`config.mk`:
```
export PLATFORM = asap7
export DESIGN_NAME = fixed_power
export DESIGN_NICKNAME = d
export VERILOG_FILES = /design/src/rtl/fixed_pkg.sv /design/src/rtl/fx_mul_q10.sv /design/src/rtl/fixed_power.sv
export SDC_FILE = /design/constraint.sdc
export NUM_CORES = 1
export LEC_CHECK = 0
export BUFFER_PORTS_ARGS = -buffer_cell BUFx2_ASAP7_75t_R
export CAP_MARGIN = 25
export CORE_MARGIN = 1
export CORE_UTILIZATION = 30
export CORNER = TC
export CTS_CLUSTER_DIAMETER = 30
export DETAILED_ROUTE_END_ITERATION = 6
export MAX_ROUTING_LAYER = M5
export PLACE_DENSITY_LB_ADDON = 0.3
export SLEW_MARGIN = 20
export SYNTH_ARGS = -nofsm -noshare
export SYNTH_HDL_FRONTEND = slang
export SYNTH_SLANG_ARGS = --single-unit
```
`constraint.sdc`:
```
# times in ps, capacitances in fF
create_clock -name clk -period 1610 [get_ports clk]
set_input_delay 80.5 -clock clk [delete_from_list [all_inputs] [get_ports clk]]
set_output_delay 80.5 -clock clk [all_outputs]
set_load 0.5 [all_outputs]
```
`src/rtl/fixed_pkg.sv`:
```
// Shared Q10.10 constants and FSM encoding for the fixed-point power/root blocks.
package fixed_pkg;

    localparam int          FRAC_BITS = 10;
    localparam logic [19:0] Q_ONE     = 20'h00400;
    localparam logic [19:0] Q_MAX     = 20'hFFFFF;

    typedef enum logic [1:0] {
        ST_IDLE = 2'd0,
        ST_CALC = 2'd1,
        ST_OUT  = 2'd2
    } state_t;

endpackage

```
`src/rtl/fx_mul_q10.sv`:
```
// Unsigned fixed-point multiply: truncates the fraction and saturates to all-ones
// when the integer part no longer fits.
module fx_mul_q10 #(
    parameter int INT_BITS  = 10,
    parameter int FRAC_BITS = 10,
    localparam int W        = INT_BITS + FRAC_BITS
) (
    input  logic [W-1:0] a,
    input  logic [W-1:0] b,
    output logic [W-1:0] p,
    output logic         sat
);

    logic [2*W-1:0] prod;

    assign prod = a * b;
    assign sat  = (prod >> FRAC_BITS) >= ((2*W)'(1) << W);
    assign p    = sat ? {W{1'b1}} : W'(prod >> FRAC_BITS);

endmodule

```
`src/rtl/fixed_power.sv`:
```
// base^n for an unsigned fixed-point base and small integer exponent, one
// multiply per cycle through a single shared multiplier.
module fixed_power
    import fixed_pkg::state_t, fixed_pkg::ST_IDLE, fixed_pkg::ST_CALC, fixed_pkg::ST_OUT;
#(
    parameter int INT_BITS  = 10,
    parameter int FRAC_BITS = 10,
    parameter int EXP_W     = 3,
    localparam int W        = INT_BITS + FRAC_BITS
) (
    input  logic             clk,
    input  logic             rst_n,
    input  logic             in_valid,
    input  logic [W-1:0]     in_data_1,
    input  logic [EXP_W-1:0] in_data_2,
    output logic             out_valid,
    output logic [W-1:0]     out_data,
    output logic             out_ovf
);

    localparam logic [W-1:0] ONE = W'(1) << FRAC_BITS;

    state_t             state_q, state_d;
    logic [W-1:0]       acc_q, acc_d;
    logic [W-1:0]       base_q, base_d;
    logic [EXP_W-1:0]   cnt_q, cnt_d;
    logic               ovf_q, ovf_d;
    logic               out_valid_q, out_valid_d;
    logic [W-1:0]       out_data_q, out_data_d;
    logic               out_ovf_q, out_ovf_d;

    logic [W-1:0]       mul_p;
    logic               mul_sat;

    fx_mul_q10 #(
        .INT_BITS  (INT_BITS),
        .FRAC_BITS (FRAC_BITS)
    ) u_mul (
        .a   (acc_q),
        .b   (base_q),
        .p   (mul_p),
        .sat (mul_sat)
    );

    always_comb begin
        state_d     = state_q;
        acc_d       = acc_q;
        base_d      = base_q;
        cnt_d       = cnt_q;
        ovf_d       = ovf_q;
        out_valid_d = 1'b0;
        out_data_d  = '0;
        out_ovf_d   = 1'b0;
        case (state_q)
            ST_IDLE: begin
                if (in_valid) begin
                    base_d  = in_data_1;
                    acc_d   = (in_data_2 == '0) ? ONE : in_data_1;
                    cnt_d   = in_data_2;
                    ovf_d   = 1'b0;
                    state_d = (in_data_2 <= EXP_W'(1)) ? ST_OUT : ST_CALC;
                end
            end
            ST_CALC: begin
                // Saturation is sticky: a saturated accumulator times a base
                // below 1.0 must not fall back into range.
                acc_d = ovf_q ? {W{1'b1}} : mul_p;
                ovf_d = ovf_q | mul_sat;
                cnt_d = cnt_q - 1'b1;
                if (cnt_q == EXP_W'(2)) state_d = ST_OUT;
            end
            ST_OUT: begin
                out_valid_d = 1'b1;
                out_data_d  = acc_q;
                out_ovf_d   = ovf_q;
                state_d     = ST_IDLE;
            end
            default: state_d = ST_IDLE;
        endcase
    end

    always_ff @(posedge clk or negedge rst_n) begin
        if (!rst_n) begin
            state_q     <= ST_IDLE;
            acc_q       <= '0;
            base_q      <= '0;
            cnt_q       <= '0;
            ovf_q       <= 1'b0;
            out_valid_q <= 1'b0;
            out_data_q  <= '0;
            out_ovf_q   <= 1'b0;
        end else begin
            state_q     <= state_d;
            acc_q       <= acc_d;
            base_q      <= base_d;
            cnt_q       <= cnt_d;
            ovf_q       <= ovf_d;
            out_valid_q <= out_valid_d;
            out_data_q  <= out_data_d;
            out_ovf_q   <= out_ovf_d;
        end
    end

    assign out_valid = out_valid_q;
    assign out_data  = out_data_q;
    assign out_ovf   = out_ovf_q;

endmodule
```
==> results of run 1 <==
-- state kept, by name, indices dropped and copies added, names as in the netlist --
signal	cells
ovf_q	1
out_data	20
state_q	2
out_ovf	1
base_q	20
acc_q	20
out_valid	1
cnt_q	3
-- per-layer routing --
metal  track usage (%)  vias up
M7                   -        -
M6                   -        0
M2                17.9     9973
M5               0.745        0
M3                16.5      754
M1                   -     5801
M4               0.963       60
-- cells in the mapped netlist --
cell                       n  area, µm²
AND2x2_ASAP7_75t_R        38       3.32
AND3x1_ASAP7_75t_R        33       2.89
AND4x1_ASAP7_75t_R         5      0.510
AO211x2_ASAP7_75t_R        2      0.467
AO21x1_ASAP7_75t_R        55       4.81
AO221x1_ASAP7_75t_R        3      0.437
AO22x1_ASAP7_75t_R         2      0.262
AO31x2_ASAP7_75t_R         3      0.700
AO32x1_ASAP7_75t_R        23       2.68
AOI211x1_ASAP7_75t_R       6       1.05
AOI21x1_ASAP7_75t_R       22       2.57
AOI221x1_ASAP7_75t_R       2      0.408
BUFx12f_ASAP7_75t_R        1      0.262
BUFx2_ASAP7_75t_R        108       7.87
BUFx3_ASAP7_75t_R          2      0.175
BUFx6f_ASAP7_75t_R         3      0.437
DFFASRHQNx1_ASAP7_75t_R   68       25.8
FAx1_ASAP7_75t_R         312       63.7
INVx1_ASAP7_75t_R        584       25.5
MAJx2_ASAP7_75t_R         30       3.94
NAND2x1_ASAP7_75t_R       61       5.34
NAND3x1_ASAP7_75t_R        4      0.642
NOR2x1_ASAP7_75t_R       456       39.9
NOR3x1_ASAP7_75t_R         3      0.481
OA211x2_ASAP7_75t_R       13       1.52
OA21x2_ASAP7_75t_R        53       5.41
OA22x2_ASAP7_75t_R         8       1.17
OA31x2_ASAP7_75t_R         2      0.437
OAI21x1_ASAP7_75t_R       16       1.87
OAI22x1_ASAP7_75t_R        3      0.437
OR2x2_ASAP7_75t_R         60       5.25
OR2x6_ASAP7_75t_R          1      0.175
OR3x1_ASAP7_75t_R         41       3.59
OR4x1_ASAP7_75t_R         16       1.63
OR5x1_ASAP7_75t_R          7      0.816
TIEHIx1_ASAP7_75t_R        1     0.0437
XNOR2x1_ASAP7_75t_R        2      0.350
XNOR2x2_ASAP7_75t_R       89       14.3
XOR2x2_ASAP7_75t_R        61       9.78
-- final cells by class --
type	instances	area [µm²]	share of cell area (%)
Tap cell	261	7.61	3.00
Clock inverter	7	0.948	0.374
Sequential cell	68	25.8	10.2
Multi-Input combinational cell	1432	181	71.3
Timing Repair Buffer	92	8.24	3.25
Clock buffer	9	1.57	0.621
Inverter	584	25.5	10.1
Tie cell	68	2.97	1.17
-- worst max path at each step --
stage                    start         to  slack, ps  depth (start not counted)
floorplan            base_q[2]  acc_q[11]        531                         32
global placement    base_q[10]   acc_q[1]        384                         27
detailed placement   base_q[5]   acc_q[1]        383                         27
CTS                  base_q[5]  acc_q[11]        377                         27
global route        base_q[10]   acc_q[1]        326                         27
finish              base_q[10]  acc_q[11]        378                         27
-- cell families (layout without fill, tap and decap cells) --
logic type               Yosys count  count (layout)  share of synthesized area (%)
XOR/XNOR                         152             152                           10.1
AO/OA/AOI/OAI                    213             213                           10.1
adder cells (fa/ha/maj)          342             342                           28.1
flip-flops                        68              68                           10.7
other                              1              68                         0.0182
buffers and inverters            698             692                           14.2
AND/OR/NAND/NOR                  725             725                           26.8
-- per-stage QoR --
step | worst slack [ps] | hold WS (ps)
2_1_floorplan | 531 | 59.3
3_3_place_gp | 384 | 60.6
3_5_place_dp | 383 | 61.6
4_1_cts | 377 | 31.5
5_1_grt | 326 | 31.9
6_report | 378 | 34.9
==> run_results.csv, run 1 <==
group,metric,value,unit
timing,slew-limit-headroom,22.2,%
grt,gr-total-overflow,0,
timing,fin_worst_skew,6.40,ps
timing,timing.fmax,812,MHz
setup_path,timing.critical_path.max_delay_family,"adder cells",
route,highest_layer,"M5",
timing,timing.final.setup_violations,0,
setup_path,worstSetupEndpointType,"flop",
grt,total_routing_usage_reported_by_global_routing,9.77,%
worst_hold_path,worst_hold_path_type,"in -> async",
setup_path,path_type_of_the_worst_setup_path,"reg -> reg",
timing,final_setup_tns,0,ps
synthesis,yosys_warnings,1,
cells_and_area,layout.cells.non_filler,2521,
clock_tree,cts_post_setup_buffers_inserted,0,
clock_tree,tritoncts_num_sinks,68,
setup_path,crit_path_top_delay_cell,"DFFASRHQNx1_ASAP7_75t_R",
placement,dp_cells,2499,
floorplanning,floorplan.core_area,795,µm²
cells_and_area,p_r_area_growth_vs_syn,5.21,%
grt,grt_start_max_net_pins,39,
grt,vias_in_the_first_global_route,16284,
placement,gp_routability_congestion,0.648,
cells_and_area,postLayoutCoreUtil,31.9,%
floorplanning,rows,104,
floorplanning,initial_core_util,30.3,%
setup_path,required_time_at_the_endpoint_of_the_critical_path,1661,ps
route,dr_wl_m4,367,µm
route,wl_m2,2200,µm
route,detailroute.via_count,16588,
cells_and_area,diodes,0,
timing,drv_slew,0,
clock_tree,cts.root.buffer_cell,"BUFx8_ASAP7_75t_R",
floorplanning,die_width,30.3,µm
timing,grt_setup_unrepaired,"false",
setup_path,crit-reg2reg-launch,"base_q[10]",
route,routed_wirelength,5600,µm
cells_and_area,post_route_cells_drive_above_1_share,20.7,%
clock_tree,cts.clk_slew.worst_paths,22,ps
setup_path,timing.critical_path.fanout_max,21,
floorplanning,fp.dieH,30.3,µm
timing,layout_min_cycle_time,1232,ps
floorplanning,dieArea,920,µm²
route,detail_route.iter0.violations,314,
placement,number_of_input_and_output_port_buffers_inserted,47,
synthesis,ys_seq_area_share,10.7,%
cells_and_area,mostFrequentLayoutCell,"INVx1_ASAP7_75t_R",
timing,timing_worst_slew_pin_value,249,ps
placement,detailed_place_hpwl,4600,µm
cells_and_area,layout_common_cells,"584 x INVx1_ASAP7_75t_R, 456 x NOR2x1_ASAP7_75t_R, 312 x FAx1_ASAP7_75t_R, 89 x XNOR2x2_ASAP7_75t_R",
route,wl_per_cell,2.22,µm
synthesis,syn_avg_cell_area,0.110,µm²
setup_path,crit_path_max_incr_delay,163,ps
clock_tree,post_cts_resized,0,
placement,dpl_cell_area,250,µm²
setup_path,worstSetupStartpointType,"flop",
timing,period_share,76.5,%
route,drc,0,
cells_and_area,fillerInstances,3874,
clock_tree,tritoncts,"done",
floorplanning,design.portCount,48,
route,route.antenna.remaining_nets,0,
setup_path,arrival,1283,ps
route,vias_per_cell,6.58,
grt,first_pass_grt_wire_length,8850,µm
route,wl_m3,2970,µm
synthesis,postSynthRegisterBits,68,
synthesis,yosysUniqueCellTypes,39,
cells_and_area,num-nets-final,2593,
synthesis,post_synth_instance_area,241,µm²
synthesis,synthesized_instance_count,2199,
setup_path,timing.reg2reg.setup_slack,378,ps
cells_and_area,fin_area,253,µm²
clock_tree,clock_latency,61,ps
clock_tree,cts.hold.buffers_added,0,
clock_tree,clockBufferDepth,2,
setup_path,critical_path.n_buffers_inverters,7,
setup_path,regToRegEndpoint,"acc_q[11]",
route,first_pass_iters,4,
run_status,outcome,"complete, no violations",
timing,final_hold_vios,0,
clock_tree,cts_made_buffers,9,
clock_tree,h_tree_level_count,3,
setup_path,r2r.worst_path.cells,27,
job,drv.max_cap_violation_count,0,
Power of run 1 is not shown: default switching activity piles up to over one toggle a cycle in this logic, so the estimate is an artifact.
==> run 2, diff against run 1 <==
==> constraint.sdc (replaced) <==
# times in ps, capacitances in fF
create_clock -name clk -period 1180 [get_ports clk]
set_input_delay 59 -clock clk [delete_from_list [all_inputs] [get_ports clk]]
set_output_delay 59 -clock clk [all_outputs]
set_load 0.5 [all_outputs]
==> run 2 against run 1 <==
First-iteration DRC count increased by 21%; cell area grew 1.7%; clock skew fell by 1.4 ps; utilization is 0.53 points higher; routed wire length rose by 4.5%; die area is the same; global-route usage rose by 0.53 points; setup slack worse by 340 ps; clock-buffer cell count unchanged; via count is 1.8% higher; critical endpoint is now acc_q[6].
==> run_results.csv, run 2 (synthesis gave the netlist of run 1 again) <==
group,metric,value,unit
timing,final_hold_vios,0,
clock_tree,tritoncts_num_sinks,68,
timing,period_share,96.8,%
setup_path,timing.critical_path.fanout_max,21,
clock_tree,clock_latency,60,ps
cells_and_area,seqCellArea,25.8,µm²
cells_and_area,layout_common_cells,"584 x INVx1_ASAP7_75t_R, 456 x NOR2x1_ASAP7_75t_R, 312 x FAx1_ASAP7_75t_R, 89 x XNOR2x2_ASAP7_75t_R, 81 x BUFx3_ASAP7_75t_R",
setup_path,crit_path_max_incr_delay,135,ps
timing,timing_worst_slew_pin_value,220,ps
grt,vias_in_the_first_global_route,16753,
setup_path,worstSetupEndpointType,"flop",
floorplanning,fp.dieH,30.3,µm
clock_tree,post_cts_resized,0,
route,wl_per_cell,2.28,µm
setup_path,critPathMostFrequentCell,"FAx1_ASAP7_75t_R",
timing,final_setup_tns,0,ps
setup_path,path_type_of_the_worst_setup_path,"reg -> reg",
floorplanning,rows,104,
grt,gr-total-overflow,0,
floorplanning,initial_core_util,30.3,%
placement,detailed_place_hpwl,4930,µm
clock_tree,tritoncts,"done",
floorplanning,dieArea,920,µm²
placement,number_of_input_and_output_port_buffers_inserted,47,
job,drv.max_cap_violation_count,0,
clock_tree,clockBufferDepth,2,
timing,timing.fmax,876,MHz
floorplanning,design.portCount,48,
route,routed_wirelength,5850,µm
grt,grt.busiest_layer,"M2",
cells_and_area,diodes,0,
grt,first_pass_grt_wire_length,9200,µm
run_status,outcome,"complete, no violations",
floorplanning,die_width,30.3,µm
cells_and_area,fillerInstances,3895,
timing,slew-limit-headroom,31.3,%
grt,total_routing_usage_reported_by_global_routing,10.3,%
grt,global_route.usage.m4,1.12,%
grt,grt.m2_usage,18.5,%
setup_path,required_time_at_the_endpoint_of_the_critical_path,1232,ps
setup_path,crit_path_top_delay_cell,"FAx1_ASAP7_75t_R",
clock_tree,cts_made_buffers,9,
clock_tree,cts.clk_slew.worst_paths,19,ps
route,route.antenna.remaining_nets,0,
route,drc,0,
timing,grt_setup_unrepaired,"false",
route,vias_per_cell,6.57,
clock_tree,cts.root.buffer_cell,"BUFx8_ASAP7_75t_R",
route,first_pass_iters,6,
cells_and_area,multi_input_comb_area,181,µm²
timing,layout_min_cycle_time,1142,ps
setup_path,critical_path.n_buffers_inverters,7,
route,detail_route.iter0.violations,380,
grt,grt_start_max_net_pins,62,
timing,fin_worst_skew,4.99,ps
grt,groute.layer.m3.usage,17.6,%
setup_path,timing.critical_path.max_delay_family,"adder cells",
cells_and_area,post_route_cells_drive_above_1_share,22.4,%
timing,drv_slew,0,
cells_and_area,num-nets-final,2643,
setup_path,arrival,1194,ps
cells_and_area,mostFrequentLayoutCell,"INVx1_ASAP7_75t_R",
cells_and_area,p_r_area_growth_vs_syn,6.97,%
timing,timing.final.setup_violations,0,
placement,gp_routability_congestion,0.665,
worst_hold_path,worst_hold_path_type,"in -> async",
route,detailroute.via_count,16884,
clock_tree,h_tree_level_count,3,
floorplanning,floorplan.core_area,795,µm²
setup_path,worstSetupStartpointType,"flop",
==> run 2: worst paths after layout <==
kind                         startpoint         end  slack (ps)  cells after the start
hold reg to reg               acc_q[11]   acc_q[11]          75                      2
hold / removal                    rst_n   base_q[1]          11                      2
setup / recovery              acc_q[11]    acc_q[6]          38                     26
max in group asynchronous         rst_n  base_q[14]        1035                      3
min in group clk           in_data_1[0]   base_q[0]          22                      2
setup reg to reg              acc_q[11]    acc_q[6]          38                     26
==> run 2: timing repair <==
item,4_1_cts,5_1_grt
hold endpoints to repair,7,0
hold buffers,1,0
setup buffers,0,5
endpoints found under the setup margin,0,19
==> run 2: area by class of cell <==
type / count / area share, %
tie cells: 68 / 1.15
multi-input cells: 1432 / 70.2
flip-flops and latches: 68 / 10.0
clock inverters: 7 / 0.368
inverters: 584 / 9.91
well taps: 261 / 2.95
repair buffers: 142 / 4.84
clock buffers: 9 / 0.611
==> run 2: per-layer routing <==
metal | wire length (µm) | vias to the layer above
M7 | 0 | -
M2 | 2200 | 10081
M6 | 0 | 0
M1 | - | 5903
M4 | 423 | 61
M5 | 65 | 0
M3 | 3160 | 839
==> run 2: worst register-to-register path, stage delays in order (launching register included) <==
cell,delay (ps)
DFFASRHQNx1_ASAP7_75t_R,68
BUFx6f_ASAP7_75t_R,34
NOR2x1_ASAP7_75t_R,69
FAx1_ASAP7_75t_R,49
INVx1_ASAP7_75t_R,20
FAx1_ASAP7_75t_R,47
INVx1_ASAP7_75t_R,23
FAx1_ASAP7_75t_R,44
INVx1_ASAP7_75t_R,20
FAx1_ASAP7_75t_R,42
INVx1_ASAP7_75t_R,21
FAx1_ASAP7_75t_R,70
INVx1_ASAP7_75t_R,20
FAx1_ASAP7_75t_R,135
OR2x2_ASAP7_75t_R,55
XOR2x2_ASAP7_75t_R,48
AND3x1_ASAP7_75t_R,37
NAND2x1_ASAP7_75t_R,19
OR3x1_ASAP7_75t_R,37
OR4x1_ASAP7_75t_R,39
OA211x2_ASAP7_75t_R,38
AO21x1_ASAP7_75t_R,21
OR5x1_ASAP7_75t_R,44
OR5x1_ASAP7_75t_R,47
AO21x1_ASAP7_75t_R,25
BUFx3_ASAP7_75t_R,34
OA21x2_ASAP7_75t_R,34
==> run 2: metrics by stage <==
| stage | utilization [%] | instances | hold slack [ps] | cell area (µm²) | setup WS [ps] |
|---|---|---|---|---|---|
| 5_1_grt | 32.4 | 2571 | 8.56 | 258 | 1.89 |
| 3_3_place_gp | 32.0 | 2549 | 61.0 | 255 | 29.8 |
| 3_5_place_dp | 32.0 | 2549 | 61.8 | 255 | 20.0 |
| 2_1_floorplan | - | 2266 | 37.8 | 244 | 101 |
| 4_1_cts | 32.4 | 2566 | 9.54 | 257 | 14.5 |
| 6_report | 32.4 | 2571 | 11.2 | 258 | 38.0 |
Power of run 2 is left out for the same reason.
==> run 3, diff against run 2 <==
--- a/config.mk
+++ b/config.mk
@@ -14,7 +14,8 @@
 export DETAILED_ROUTE_END_ITERATION = 6
 export MAX_ROUTING_LAYER = M5
 export PLACE_DENSITY_LB_ADDON = 0.3
-export SLEW_MARGIN = 20
+export RECOVER_POWER = 100
 export SYNTH_ARGS = -nofsm -noshare
 export SYNTH_HDL_FRONTEND = slang
 export SYNTH_SLANG_ARGS = --single-unit
+export TNS_END_PERCENT = 10
==> run 3 against run 2 <==
First-iteration DRC count increased by 1.3%; critical path depth unchanged; via count decreased by 0.11%; global-route usage unchanged; clock skew about the same; sequential share of layout area about the same; die area unchanged; critical path type unchanged; largest cell class unchanged; highest routed layer unchanged.
==> run_results.csv, run 3 (synthesis gave the netlist of run 1 again) <==
group,metric,value,unit
route,first_pass_iters,6,
grt,total_routing_usage_reported_by_global_routing,10.3,%
clock_tree,clockBufferDepth,2,
placement,detailed_place_hpwl,4930,µm
grt,gr-total-overflow,0,
placement,number_of_input_and_output_port_buffers_inserted,47,
route,routed_wirelength,5850,µm
setup_path,r2r.worst_path.cells,26,
route,route.antenna.remaining_nets,0,
timing,fin_worst_skew,4.98,ps
timing,final_setup_tns,0,ps
cells_and_area,num-nets-final,2643,
timing,grt_setup_unrepaired,"false",
clock_tree,cts_made_buffers,9,
clock_tree,h_tree_level_count,3,
route,drc,0,
cells_and_area,diodes,0,
floorplanning,floorplan.core_area,795,µm²
route,wl_per_cell,2.28,µm
clock_tree,tritoncts_num_sinks,68,
timing,timing.fmax,877,MHz
clock_tree,post_cts_resized,0,
floorplanning,die_width,30.3,µm
cells_and_area,multi_input_comb_area,181,µm²
grt,vias_in_the_first_global_route,16753,
clock_tree,tritoncts,"done",
cells_and_area,fillerInstances,3893,
route,vias_per_cell,6.56,
placement,gp_routability_congestion,0.665,
clock_tree,cts.root.buffer_cell,"BUFx8_ASAP7_75t_R",
setup_path,required_time_at_the_endpoint_of_the_critical_path,1232,ps
cells_and_area,post_route_cells_drive_above_1_share,22.4,%
cells_and_area,postLayoutCoreUtil,32.4,%
timing,slew-limit-headroom,2.16,%
route,detail_route.iter0.violations,385,
grt,first_pass_grt_wire_length,9200,µm
grt,grt_start_max_net_pins,62,
route,detailroute.via_count,16865,
setup_path,timing.critical_path.fanout_max,21,
clock_tree,clock_latency,60,ps
run_status,outcome,"complete, no violations",
setup_path,worstSetupEndpointType,"flop",
setup_path,arrival,1193,ps
timing,layout_min_cycle_time,1141,ps
worst_hold_path,worst_hold_path_type,"in -> async",
floorplanning,fp.dieH,30.3,µm
floorplanning,rows,104,
floorplanning,design.portCount,48,
timing,timing.final.setup_violations,0,
floorplanning,initial_core_util,30.3,%
setup_path,timing.reg2reg.setup_slack,39,ps
timing,final_hold_vios,0,
cells_and_area,layout_common_cells,"584 x INVx1_ASAP7_75t_R, 456 x NOR2x1_ASAP7_75t_R, 312 x FAx1_ASAP7_75t_R, 89 x XNOR2x2_ASAP7_75t_R, 78 x BUFx3_ASAP7_75t_R",
floorplanning,dieArea,920,µm²
timing,timing_worst_slew_pin_value,313,ps
placement,dpl_cell_area,255,µm²
setup_path,worstSetupStartpointType,"flop",
setup_path,path_type_of_the_worst_setup_path,"reg -> reg",
timing,drv_slew,0,
job,drv.max_cap_violation_count,0,
cells_and_area,p_r_area_growth_vs_syn,6.95,%
cells_and_area,seqCellArea,25.8,µm²
clock_tree,cts.clk_slew.worst_paths,19,ps
timing,period_share,96.7,%
cells_and_area,mostFrequentLayoutCell,"INVx1_ASAP7_75t_R",
cells_and_area,fin_area,258,µm²
run 3: final timing paths:
path                                    from          to
worst max-delay path               acc_q[11]    acc_q[6]
worst min-delay path                   rst_n   base_q[1]
worst max register to register     acc_q[11]    acc_q[6]
worst min register to register     acc_q[11]   acc_q[11]
max in group asynchronous              rst_n  base_q[14]
min in group clk                in_data_1[0]   base_q[0]
run 3: layer usage:
metal  share of wire (%)  vias to the layer above  global-route usage [%]  wire [µm]
M3                    54                      831                    17.6       3170
M7                     0                        -                       -          0
M5                   1.1                        0                   0.788         65
M4                   7.2                       61                    1.12        420
M6                     0                        0                       -          0
M1                     -                     5903                       -          -
M2                    38                    10070                    18.5       2200
run 3: repair_timing:
item	4_1_cts	5_1_grt
setup buffers	0	5
setup endpoints to repair	0	19
hold endpoints to repair	7	0
hold buffers	1	0
run 3: worst max-delay path, stage by stage, from the launching register on:
cell	delay, ps
DFFASRHQNx1_ASAP7_75t_R	68
BUFx6f_ASAP7_75t_R	33
NOR2x1_ASAP7_75t_R	33
FAx1_ASAP7_75t_R	49
INVx1_ASAP7_75t_R	20
FAx1_ASAP7_75t_R	46
INVx1_ASAP7_75t_R	23
FAx1_ASAP7_75t_R	44
INVx1_ASAP7_75t_R	20
FAx1_ASAP7_75t_R	42
INVx1_ASAP7_75t_R	21
FAx1_ASAP7_75t_R	70
INVx1_ASAP7_75t_R	19
FAx1_ASAP7_75t_R	135
OR2x2_ASAP7_75t_R	55
XOR2x2_ASAP7_75t_R	48
AND3x1_ASAP7_75t_R	36
NAND2x1_ASAP7_75t_R	19
OR3x1_ASAP7_75t_R	36
OR4x1_ASAP7_75t_R	39
OA211x2_ASAP7_75t_R	38
AO21x1_ASAP7_75t_R	21
OR5x1_ASAP7_75t_R	44
OR5x1_ASAP7_75t_R	46
AO21x1_ASAP7_75t_R	25
BUFx3_ASAP7_75t_R	34
OA21x2_ASAP7_75t_R	31
run 3: area by class of cell:
type	count	share of cell area (%)
clock inverters	7	0.368
tie cells	68	1.15
inverters	584	9.91
repair buffers	142	4.83
clock buffers	9	0.611
flip-flops and latches	68	10.0
multi-input cells	1432	70.2
well taps	261	2.95
run 3: through the flow:
| stage | worst slack [ps] | cells | hold slack [ps] |
|---|---|---|---|
| final | 39.2 | 2571 | 11.5 |
| after global routing | 1.90 | 2571 | 8.43 |
| after CTS | 14.5 | 2566 | 9.54 |
| after detailed placement | 20.0 | 2549 | 61.8 |
| after global placement | 29.8 | 2549 | 61.0 |
| after floorplan | 101 | 2266 | 37.8 |
Power of run 3 is left out for the same reason.
